## src/rtl/fetch_pkg.sv

```systemverilog
// Shared types and limits for the instruction-fetch sequencer.
//   fetch_state_t : sequencer state encoding
//   MEM_WAIT_MAX  : largest SRAM wait count the 4-bit wait counter can hold
package fetch_pkg;

  typedef enum logic [2:0] {
    HALTED,
    FETCH_MAR,
    FETCH_RD,
    FETCH_IR,
    PAUSE_WAIT,
    PAUSE_REL
  } fetch_state_t;

  localparam int unsigned MEM_WAIT_MAX = 15;

endpackage

```

## src/rtl/fetch_sequencer_wait_counter.sv

```systemverilog
// wait_counter: 4-bit down-counter with load and zero flag.
// Ports:
//   clk, rst  : clock, synchronous active-high reset (clears count)
//   load      : load load_val (has priority over dec)
//   dec       : decrement, saturating at zero
//   load_val  : value loaded when load=1
//   zero      : count == 0
module wait_counter (
  input  logic       clk,
  input  logic       rst,
  input  logic       load,
  input  logic       dec,
  input  logic [3:0] load_val,
  output logic       zero
);

  logic [3:0] count;

  always_ff @(posedge clk) begin
    if (rst) begin
      count <= '0;
    end else if (load) begin
      count <= load_val;
    end else if (dec && (count != '0)) begin
      count <= count - 4'd1;
    end
  end

  assign zero = (count == '0);

endmodule

```

## src/rtl/fetch_sequencer.sv

```systemverilog
// fetch_sequencer: Moore FSM sequencing the PC/MAR/MDR/IR datapath through
// instruction fetch and driving the synchronous SRAM strobes.
// Parameters: MEM_WAIT (extra SRAM read cycles, 0..15), CNT_W (fetch counter width).
// Ports:
//   Clk, Reset                : clock, synchronous active-high reset
//   Run                       : 1 = fetch continuously, 0 = stop after current fetch
//   Continue                  : releases a single-step pause
//   GATEPC, GATEMDR           : bus / MDR path gates
//   LD_MAR, LD_MDR, LD_IR, LD_PC : register loads
//   MIO_EN, PCMUX_EN          : MDR source select, PC source select
//   Mem_CE_n, Mem_OE_n, Mem_WE_n : SRAM strobes, active low
//   Busy                      : 1 outside HALTED
//   Fetch_Count               : completed IR loads, wrapping
// Build option: define FETCH_STEP_EN to pause after each fetch until Continue
// is pulsed (PAUSE_WAIT / PAUSE_REL states).
module fetch_sequencer
  import fetch_pkg::*;
#(
  parameter int unsigned MEM_WAIT = 2,
  parameter int unsigned CNT_W    = 16
) (
  input  logic             Clk,
  input  logic             Reset,
  input  logic             Run,
  input  logic             Continue,
  output logic             GATEPC,
  output logic             GATEMDR,
  output logic             LD_MAR,
  output logic             LD_MDR,
  output logic             LD_IR,
  output logic             LD_PC,
  output logic             MIO_EN,
  output logic             PCMUX_EN,
  output logic             Mem_CE_n,
  output logic             Mem_OE_n,
  output logic             Mem_WE_n,
  output logic             Busy,
  output logic [CNT_W-1:0] Fetch_Count
);

  localparam logic [3:0] WAIT_LOAD = 4'(MEM_WAIT);

  fetch_state_t state, state_next;
  logic         wait_load, wait_dec, wait_zero, count_inc;

`ifndef FETCH_STEP_EN
  logic unused_continue;
  assign unused_continue = Continue;
`endif

  // The counter is loaded during FETCH_MAR so it already holds MEM_WAIT on
  // the first FETCH_RD cycle; zero then marks the final read cycle.
  wait_counter u_wait (
    .clk      (Clk),
    .rst      (Reset),
    .load     (wait_load),
    .dec      (wait_dec),
    .load_val (WAIT_LOAD),
    .zero     (wait_zero)
  );

  always_ff @(posedge Clk) begin
    if (Reset) begin
      state       <= HALTED;
      Fetch_Count <= '0;
    end else begin
      state <= state_next;
      if (count_inc) Fetch_Count <= Fetch_Count + 1'b1;
    end
  end

  always_comb begin
    state_next = state;
    GATEPC     = 1'b0;
    GATEMDR    = 1'b0;
    LD_MAR     = 1'b0;
    LD_MDR     = 1'b0;
    LD_IR      = 1'b0;
    LD_PC      = 1'b0;
    MIO_EN     = 1'b0;
    PCMUX_EN   = 1'b0;
    Mem_CE_n   = 1'b1;
    Mem_OE_n   = 1'b1;
    Mem_WE_n   = 1'b1;
    wait_load  = 1'b0;
    wait_dec   = 1'b0;
    count_inc  = 1'b0;
    unique case (state)
      HALTED: begin
        if (Run) state_next = FETCH_MAR;
      end
      FETCH_MAR: begin
        GATEPC     = 1'b1;
        LD_MAR     = 1'b1;
        LD_PC      = 1'b1;
        PCMUX_EN   = 1'b1;
        wait_load  = 1'b1;
        state_next = FETCH_RD;
      end
      FETCH_RD: begin
        Mem_CE_n = 1'b0;
        Mem_OE_n = 1'b0;
        MIO_EN   = 1'b1;
        wait_dec = 1'b1;
        if (wait_zero) begin
          LD_MDR     = 1'b1;
          state_next = FETCH_IR;
        end
      end
      FETCH_IR: begin
        GATEMDR   = 1'b1;
        LD_IR     = 1'b1;
        count_inc = 1'b1;
`ifdef FETCH_STEP_EN
        state_next = PAUSE_WAIT;
`else
        state_next = Run ? FETCH_MAR : HALTED;
`endif
      end
`ifdef FETCH_STEP_EN
      PAUSE_WAIT: begin
        if (Continue) state_next = PAUSE_REL;
      end
      PAUSE_REL: begin
        if (!Continue) state_next = Run ? FETCH_MAR : HALTED;
      end
`endif
      default: state_next = HALTED;
    endcase
  end

  assign Busy = (state != HALTED);

endmodule

```

## config.mk

```make
export PLATFORM = asap7
export DESIGN_NAME = fetch_sequencer
export DESIGN_NICKNAME = d
export VERILOG_FILES = /design/src/rtl/fetch_pkg.sv /design/src/rtl/fetch_sequencer_wait_counter.sv /design/src/rtl/fetch_sequencer.sv
export SDC_FILE = /design/constraint.sdc
export NUM_CORES = 1
export LEC_CHECK = 0
export ABC_AREA = 0
export BUFFER_PORTS_ARGS = -buffer_cell BUFx2_ASAP7_75t_R
export CORE_MARGIN = 0.75
export CORE_UTILIZATION = 30
export CORNER = TC
export DETAILED_ROUTE_END_ITERATION = 10
export GPL_ROUTABILITY_DRIVEN = 0
export PLACE_DENSITY_LB_ADDON = 0.25
export SLEW_MARGIN = 20
export SYNTH_ARGS = -nofsm -noshare
export SYNTH_HDL_FRONTEND = slang
export SYNTH_HIERARCHICAL = 1
export SYNTH_MINIMUM_KEEP_SIZE = 0
export SYNTH_SLANG_ARGS = --single-unit
```

## constraint.sdc

```tcl
# times in ps, capacitances in fF
create_clock -name Clk -period 400 [get_ports Clk]
set_clock_uncertainty 5 [all_clocks]
set_input_delay 80 -clock Clk [delete_from_list [all_inputs] [get_ports Clk]]
set_output_delay 80 -clock Clk [all_outputs]
set_load 5 [all_outputs]
```

==> results of run 1 <==
==> sequential cells by signal, summed over array words and instances, names as in the netlist <==
name and flops:
Fetch_Count 16, u_wait/count 4, state 2
==> routing by layer <==
layer  vias up  part of all wire (%)
M5           0                   4.8
M4          18                   7.7
M3          54                    48
M1         483                     -
M6           0                     0
M2         569                    39
M7           -                     0
==> logic make-up after synthesis <==
kind of cell / synth area share (%)
buf+inv: 11.8
flops: 39.3
compound gates: 14.0
other cells: 0.536
xor+xnor: 2.05
simple gates: 32.3
==> per-stage QoR <==
step | power [uW] | hold slack (ps) | area, um^2 | util, % | cells
floorplan | 99.9 | 49.0 | 16.5 | - | 139
global route | 130 | 54.5 | 19.4 | 36.3 | 215
CTS | 127 | 51.8 | 19.4 | 36.3 | 215
detailed placement | 103 | 52.7 | 19.2 | 35.9 | 212
global placement | 102 | 51.4 | 19.2 | 35.9 | 212
finish | 126 | 51.0 | 19.4 | 36.3 | 215
==> how the worst max path moves through the flow <==
stage | end | slack [ps] | depth (start not counted)
floorplan | u_wait/count[2] | 118 | 7
global placement | Fetch_Count[13] | 104 | 4
detailed placement | Fetch_Count[13] | 99 | 4
CTS | MIO_EN | 65 | 4
global route | MIO_EN | 54 | 4
finish | MIO_EN | 67 | 4
==> where the power goes <==
part	internal [uW]	switching (uW)
sequential	67.8	3.66
combinational	12.0	16.1
clock	7.88	18.6
total	87.6	38.3
==> placed cells by master (no fill, tap or decap) <==
cell	synthesis	final
AND3x2	2	2
XNOR2x2	1	1
XNOR2x1	1	1
AOI21x1	3	3
OR2x2	5	5
NAND2x1	12	12
BUFx2	7	32
TIELOx1	1	3
DFFHQNx1	22	22
OR5x1	2	2
AND4x2	1	1
NOR2x1	2	2
OR4x1	4	4
OAI21x1	6	6
OA31x2	1	1
OR3x1	8	8
OA21x2	4	4
INVx1	23	23
TIEHIx1	1	2
AO21x1	3	3
AND2x2	5	5
AO32x1	1	1
AND3x4	1	1
AND3x1	15	15
OA211x2	2	2
==> cell type report <==
class / count / share of cell area [%]
multi-input combinational: 79 / 40.6
timing repair buffer: 29 / 10.9
tap: 54 / 8.10
sequential: 22 / 33.0
clock buffer: 3 / 1.12
inverter: 23 / 5.17
tie: 5 / 1.12
==> out/summary.txt, run 1 <==
initial drt markers: 25
post-route ant nets: 0
CP Class: reg2out
IO buf count: 29
Slew HR: 58.7%
top cell type's share of synthesized area: 39.3%
Synth Flop Type: DFFHQNx1
Setup WS post-layout: 67.5 ps
Worst path slowest cell: DFFHQNx1
crit-path max FO: 8
ratio of cells with drive above 1 in the final layout: 33.5%
HP Class: reg2reg
#FFs+latches synth: 22
R2R cell count: 4
Clk pin slew, worst setup/hold paths: 36 ps
Worst Hold Path EP: Fetch_Count[10]
clk sink count: 22
Max Root-Sink Buffers: 2
global route total overflow: 0
vias per cell: 5.23
CP bufs+invs: 3
Core ar.: 53.5 um^2
Seq/Total Area, Yosys: 39.3%
Post CTS Setup Buffer Count: 0
Arr. time, crit path: 248 ps
FMAX: 3.01 GHz
M3 routed WL: 131 um
Yosys top cell by area: DFFHQNx1
GR Util M3: 9.40%
vias in the first global route: 1173
M2 Wirelength: 105 um
Avg Cell Area, Syn: 0.120 um^2
Syn Std Cell Area: 16.3 um^2
M2 Resource Use GR: 8.88%
largest net degree at the start of global routing: 19
first-pass GRT wire length: 470 um
post_cts resized: 0
Top Usage Layer GRT: M3
Remaining DRCs: 0
Hold Crit Depth: 1
Clock Tree Root: BUFx2
multi-input logic area: 7.90 um^2
Reg area: 6.42 um^2
# H-tree levels: 1
CP Launch Point: state[1]
PD cells: 6480 nW/um^2
CP max stage delay: 84 ps
r2r setup slk: 96 ps
routed via count: 1124
die height: 8.88 um
WP data required: 315 ps
Worst-Skew Late Latency: 48 ps
CTS buffer count: 3
fraction of registers with async set or reset after synthesis: 0%
maximum VDD drop: 0.00123 V
crit start category: flop
Commonest cells post-synth: INVx1, DFFHQNx1, AND3x1
status: finished, final reports clean
DR pass1 iterations: 2
Yosys Warn Count: 33
Final Setup Violations: 0
Layout Nets: 167
post-synthesis cell count: 136
M4 WL post-DR: 21 um
die area: 78.8 um^2
CTS tree: done
Hold Buf Count CTS: 0
cell family with most CP delay: buffers and inverters
setup total negative slack: 0 ps
Tightest Pin Transition: 132 ps
GR Util M4: 2.12%
RR Endpoint: Fetch_Count[13]
DP Worst Slack: 99.1 ps
DR WL/cell: 1.27 um
row count: 27
detailed placement HPWL: 218 um
reg-to-reg startpoint: state[0]
num ports: 32
Layout area overhead: 19.1%
ant diodes: 0
Final Cycle Share: 83.1%
# fillers: 299
WL final: 272 um
Tot GR Track Use: 4.61%
hold wc startpoint: Fetch_Count[10]
Die X: 8.88 um
RSZ-0062 raised after global routing: false
post-synthesis cell type count: 27
Final Max Slew Viols: 0
final critical-path required period: 333 ps
Worst setup EP type: output port
Max-cap violations: 0
final-report hold violation count: 0
Critical Path Most Common Cell: INVx1
count leader, synth: INVx1
cell leakage power: 0.0175 uW
cells along the critical path: INVx1 -> NAND2x1 -> INVx1 -> BUFx2
ranking of synthesized cells by area: DFFHQNx1, AND3x1, NAND2x1
Starting Density: 30.5%
Note: power is estimated with default switching activity, not from simulation.
==> inputs of run 2 (changes only) <==
Settings changed: ABC_AREA 0 to 1.
Clock period 400 ps to 337 ps, I/O delays scaled along.
==> run 2 against run 1 <==
Clock power grew 36%. Final area grew 13%. Worst hold slack worse by 19 ps. Via count rose by 4.7%. Setup slack lost 43 ps. Power rose by 33%. Utilization grew 0.72 points. Cell count is 10% higher. Global-route usage is 0.37 points lower. Combinational power grew 55%. Synthesized area up 14%. Synthesized cell count grew 14%. Largest power group unchanged.
==> out/summary.txt, run 2 <==
# H-tree levels: 1
Clk pin slew, worst setup/hold paths: 42 ps
ranking of synthesized cells by area: DFFHQNx1, NOR2x1, INVx1
clock network power share: 21.5%
Hold Buf Count CTS: 0
NetSw: 59.2 uW
Slew HR: 60.0%
Synth Flop Type: DFFHQNx1
largest net degree at the start of global routing: 14
post-synthesis cell type count: 27
first-pass GRT wire length: 485 um
commonest non-fill, non-tap cell in the layout: BUFx2
crit-path max FO: 9
Sw Share: 35.4%
Seq pwr share: 52.4%
# fillers: 323
post-route ant nets: 0
detailed placement HPWL: 225 um
Max Root-Sink Buffers: 2
Yosys Warn Count: 33
post_cts resized: 0
fraction of registers with async set or reset after synthesis: 0%
#FFs+latches synth: 22
M4 WL post-DR: 20 um
P_int: 108 uW
top cell type's share of synthesized area: 34.4%
Worst-Skew Late Latency: 49 ps
Setup WS post-layout: 24.2 ps
CTS tree: done
top flop regs: Fetch_Count (16), u_wait/count (4), state (2)
ratio of cells with drive above 1 in the final layout: 34.8%
PD cells: 7620 nW/um^2
initial drt markers: 25
Seq/Total Area, Yosys: 34.4%
DR pass1 iterations: 3
final-report hold violation count: 0
Syn Std Cell Area: 18.6 um^2
Final Setup Violations: 0
M2 Wirelength: 135 um
Core ar.: 59.2 um^2
setup total negative slack: 0 ps
CTS buffer count: 3
die area: 88.1 um^2
global route total overflow: 0
crit start category: flop
maximum VDD drop: 0.00150 V
DP Worst Slack: 82.8 ps
Post CTS Setup Buffer Count: 0
DR WL/cell: 1.20 um
Tightest Pin Transition: 128 ps
ant diodes: 0
Comb power frac: 26.0%
most frequent cells in the layout: BUFx2, INVx1, DFFHQNx1
FMAX: 3.20 GHz
routed via count: 1177
die height: 9.38 um
WL final: 285 um
Tot GR Track Use: 4.25%
M3 routed WL: 121 um
RSZ-0062 raised after global routing: false
final critical-path required period: 313 ps
vias per cell: 4.97
Starting Density: 31.5%
WP data required: 265 ps
count leader, synth: INVx1
clk sink count: 22
cell leakage power: 0.0183 uW
status: finished, final reports clean
Remaining DRCs: 0
Layout area overhead: 17.6%
Avg Cell Area, Syn: 0.120 um^2
Largest register FFs: 16
Commonest cells post-synth: INVx1, DFFHQNx1, NOR2x1
Max-cap violations: 0
HP Class: in2reg
row count: 28
Worst setup EP type: output port
Layout Nets: 186
Arr. time, crit path: 240 ps
Final Cycle Share: 92.8%
Die X: 9.38 um
CP Class: reg2out
Largest Register: Fetch_Count
Final Max Slew Viols: 0
num ports: 32
Yosys top cell by area: DFFHQNx1
Clock Tree Root: BUFx2
IO buf count: 29
post-synthesis cell count: 155
vias in the first global route: 1210
## run 2: changes by cell type after synthesis, sizes merged, moves of 2 or more
cell   before  now
OR5         2    0
AND3       18    8
AO21        3    5
OAI21       6    9
AOI21       3    6
OR2         5    1
OA21        4    9
NAND3       0    4
NOR2        2   22
INV        23   30
NAND2      12   17
OR4         4    0
OR3         8    1
## run 2: worst paths after layout
check | start | end | slack, ps | cells past startpoint
setup / recovery | state[1] | LD_MAR | 24 | 3
hold / removal | Reset | u_wait/count[2] | 32 | 2
setup reg to reg | state[1] | u_wait/count[1] | 79 | 6
hold reg to reg | Fetch_Count[5] | Fetch_Count[5] | 58 | 1
## run 2: per-stage QoR
stage	util (%)	hold WS, ps	total power [uW]	area [um^2]	std cells
after floorplan	-	55.9	133	18.8	158
after global placement	36.6	60.9	135	21.6	233
after detailed placement	36.6	59.9	135	21.6	233
after CTS	37.0	30.8	169	21.9	237
after global routing	37.0	30.8	173	21.9	237
final	37.0	31.6	167	21.9	237
## run 2: power groups by stage
stage          Combinational, uW  Clock (uW)  Sequential, uW
2_1_floorplan               43.9           0            88.7
3_3_place_gp                43.6           0            91.3
3_5_place_dp                43.7           0            91.3
4_1_cts                     43.9        37.5            87.7
5_1_grt                     45.8        39.4            88.0
6_report                    43.5        36.0            87.6
## run 2: metal layers
metal,GRT usage [%],share of wire (%),vias to the layer above
M1,-,-,516
M2,9.54,47,610
M3,8.01,42,39
M4,1.91,7.0,12
M5,1.27,2.8,0
M6,0,0,0
M7,0,0,-
## run 2: worst max-delay path: stages, from the launching register on
cell and delay (ps):
DFFHQNx1 78, INVx1 27, NOR2x1 40, BUFx2 44
## run 2: cell type report
class | count | area, um^2 | share of cell area, %
clock inverters | 1 | 0.0729 | 0.332
inverters | 30 | 1.36 | 6.18
clock buffers | 3 | 0.219 | 0.997
well taps | 56 | 1.63 | 7.45
flip-flops and latches | 22 | 6.42 | 29.3
repair buffers | 29 | 2.11 | 9.64
tie cells | 5 | 0.219 | 0.997
multi-input cells | 91 | 9.90 | 45.1
## run 2: cell families (layout without fill, tap and decap cells)
group | after synthesis | in the layout | share of synthesized area, %
xor+xnor | 1 | 1 | 0.938
simple gates | 58 | 58 | 32.8
other cells | 2 | 5 | 0.469
compound gates | 32 | 32 | 19.3
flops | 22 | 22 | 34.4
buf+inv | 40 | 63 | 12.0
==> inputs of run 3 (changes only) <==
Settings changed: PLACE_DENSITY_LB_ADDON 0.25 to 0.08, SKIP_CTS_REPAIR_TIMING from default to 1.
==> run 3 against run 2 <==
First-iteration DRC count is 48% lower. Setup slack better by 3.0 ps. Utilization is 0.074 points higher. Worst hold slack better by 0.25 ps. Routed wire length is 2.1% higher. Power is 2.0% higher. Critical endpoint is now LD_MDR. Non-clock buffer count stayed put. Maximum frequency is 0.96% higher. Flip-flop and latch count stayed put. Cell count stayed put.
==> out/summary.txt, run 3 (synthesized netlist as in run 2, its figures left out) <==
status: finished, final reports clean
IO buf count: 29
Remaining DRCs: 0
Final Setup Violations: 0
HP Class: in2reg
CP Launch Point: u_wait/count[0]
num ports: 32
die area: 88.1 um^2
first-pass GRT wire length: 505 um
ant diodes: 0
largest net degree at the start of global routing: 14
Arr. time, crit path: 237 ps
Max-cap violations: 0
# H-tree levels: 1
RR Endpoint: u_wait/count[1]
# fillers: 305
post-route ant nets: 0
detailed placement HPWL: 233 um
Core ar.: 59.2 um^2
row count: 28
final-report hold violation count: 0
CTS tree: done
final core utilization: 37.1%
Die X: 9.38 um
Final Cycle Share: 91.9%
commonest non-fill, non-tap cell in the layout: BUFx2
Largest register FFs: 16
initial drt markers: 13
WP data required: 265 ps
routed via count: 1203
PD cells: 7760 nW/um^2
maximum VDD drop: 0.00141 V
RSZ-0062 raised after global routing: false
Largest Register: Fetch_Count
vias per cell: 5.08
most frequent cells in the layout: BUFx2, INVx1, DFFHQNx1
Tot GR Track Use: 4.42%
global route total overflow: 0
ratio of cells with drive above 1 in the final layout: 34.8%
Layout area overhead: 17.8%
die height: 9.38 um
Clock Tree Root: BUFx2
CTS buffer count: 3
CP Class: reg2out
r2r setup slk: 84 ps
Slew HR: 61.7%
Max Root-Sink Buffers: 2
crit-path max FO: 5
Tightest Pin Transition: 123 ps
CP endpoint: LD_MDR
Starting Density: 31.5%
Final Max Slew Viols: 0
WL final: 291 um
cell leakage power: 0.0184 uW
crit start category: flop
Worst setup EP type: output port
clk sink count: 22
Layout Nets: 186
DR pass1 iterations: 2
reg-to-reg startpoint: state[1]
Clk pin slew, worst setup/hold paths: 39 ps
R2R cell count: 6
setup total negative slack: 0 ps
DR WL/cell: 1.23 um
Worst-Skew Late Latency: 49 ps
FMAX: 3.23 GHz
final critical-path required period: 310 ps
top flop regs: Fetch_Count (16), u_wait/count (4), state (2)
vias in the first global route: 1185
==> run 3: cell count changes in the layout (fill, tap and decap cells not counted), sizes merged <==
| cell | before | now |
|---|---|---|
| BUF | 32 | 33 |
| INV | 31 | 30 |
==> run 3: metrics by stage <==
step | instances | area (um^2) | total power (uW) | hold WS (ps) | setup WS [ps]
4_1_cts | 237 | 22.0 | 172 | 31.6 | 25.0
6_report | 237 | 22.0 | 171 | 31.8 | 27.2
5_1_grt | 237 | 22.0 | 176 | 32.9 | 14.9
3_3_place_gp | 233 | 21.6 | 135 | 59.2 | 85.7
2_1_floorplan | 158 | 18.8 | 133 | 55.9 | 44.7
3_5_place_dp | 233 | 21.6 | 135 | 60.9 | 85.1
==> run 3: layout make-up <==
cell class | instances | area [um^2] | share of cell area, %
multi-input combinational | 91 | 9.90 | 45.1
tap | 56 | 1.63 | 7.43
inverter | 30 | 1.36 | 6.17
timing repair buffer | 29 | 2.11 | 9.62
clock buffer | 4 | 0.335 | 1.53
sequential | 22 | 6.42 | 29.2
tie | 5 | 0.219 | 0.995
==> run 3: worst min path at each step <==
| stage | slack, ps | startpoint | depth (start not counted) | to |
|---|---|---|---|---|
| 2_1_floorplan | 56 | Fetch_Count[5] | 1 | Fetch_Count[5] |
| 3_3_place_gp | 59 | Fetch_Count[5] | 1 | Fetch_Count[5] |
| 3_5_place_dp | 61 | Fetch_Count[1] | 1 | Fetch_Count[1] |
| 4_1_cts | 32 | Reset | 2 | u_wait/count[2] |
| 5_1_grt | 33 | Reset | 2 | u_wait/count[2] |
| 6_report | 32 | Reset | 2 | u_wait/count[2] |
==> run 3: power by group <==
group,total [uW],leakage [uW],internal (uW),switching [uW]
sequential,87.7,0.00485,81.7,5.99
clock,39.4,0.000341,14.6,24.8
combinational,43.4,0.0132,15.7,27.8
==> run 3: routing by layer <==
metal  routed length (um)  track usage [%]  vias to the layer above
M5                      6             1.66                        0
M1                      -                -                      517
M7                      0                0                        -
M2                    139             11.1                      632
M3                    122             7.25                       45
M4                     22             1.77                        9
M6                      0                0                        0
==> run 3: critical path, cell delays in order (launching register included) <==
cell and delay [ps]:
DFFHQNx1 85, NAND2x2 34, NOR2x2 18, AND3x1 22, BUFx2 28
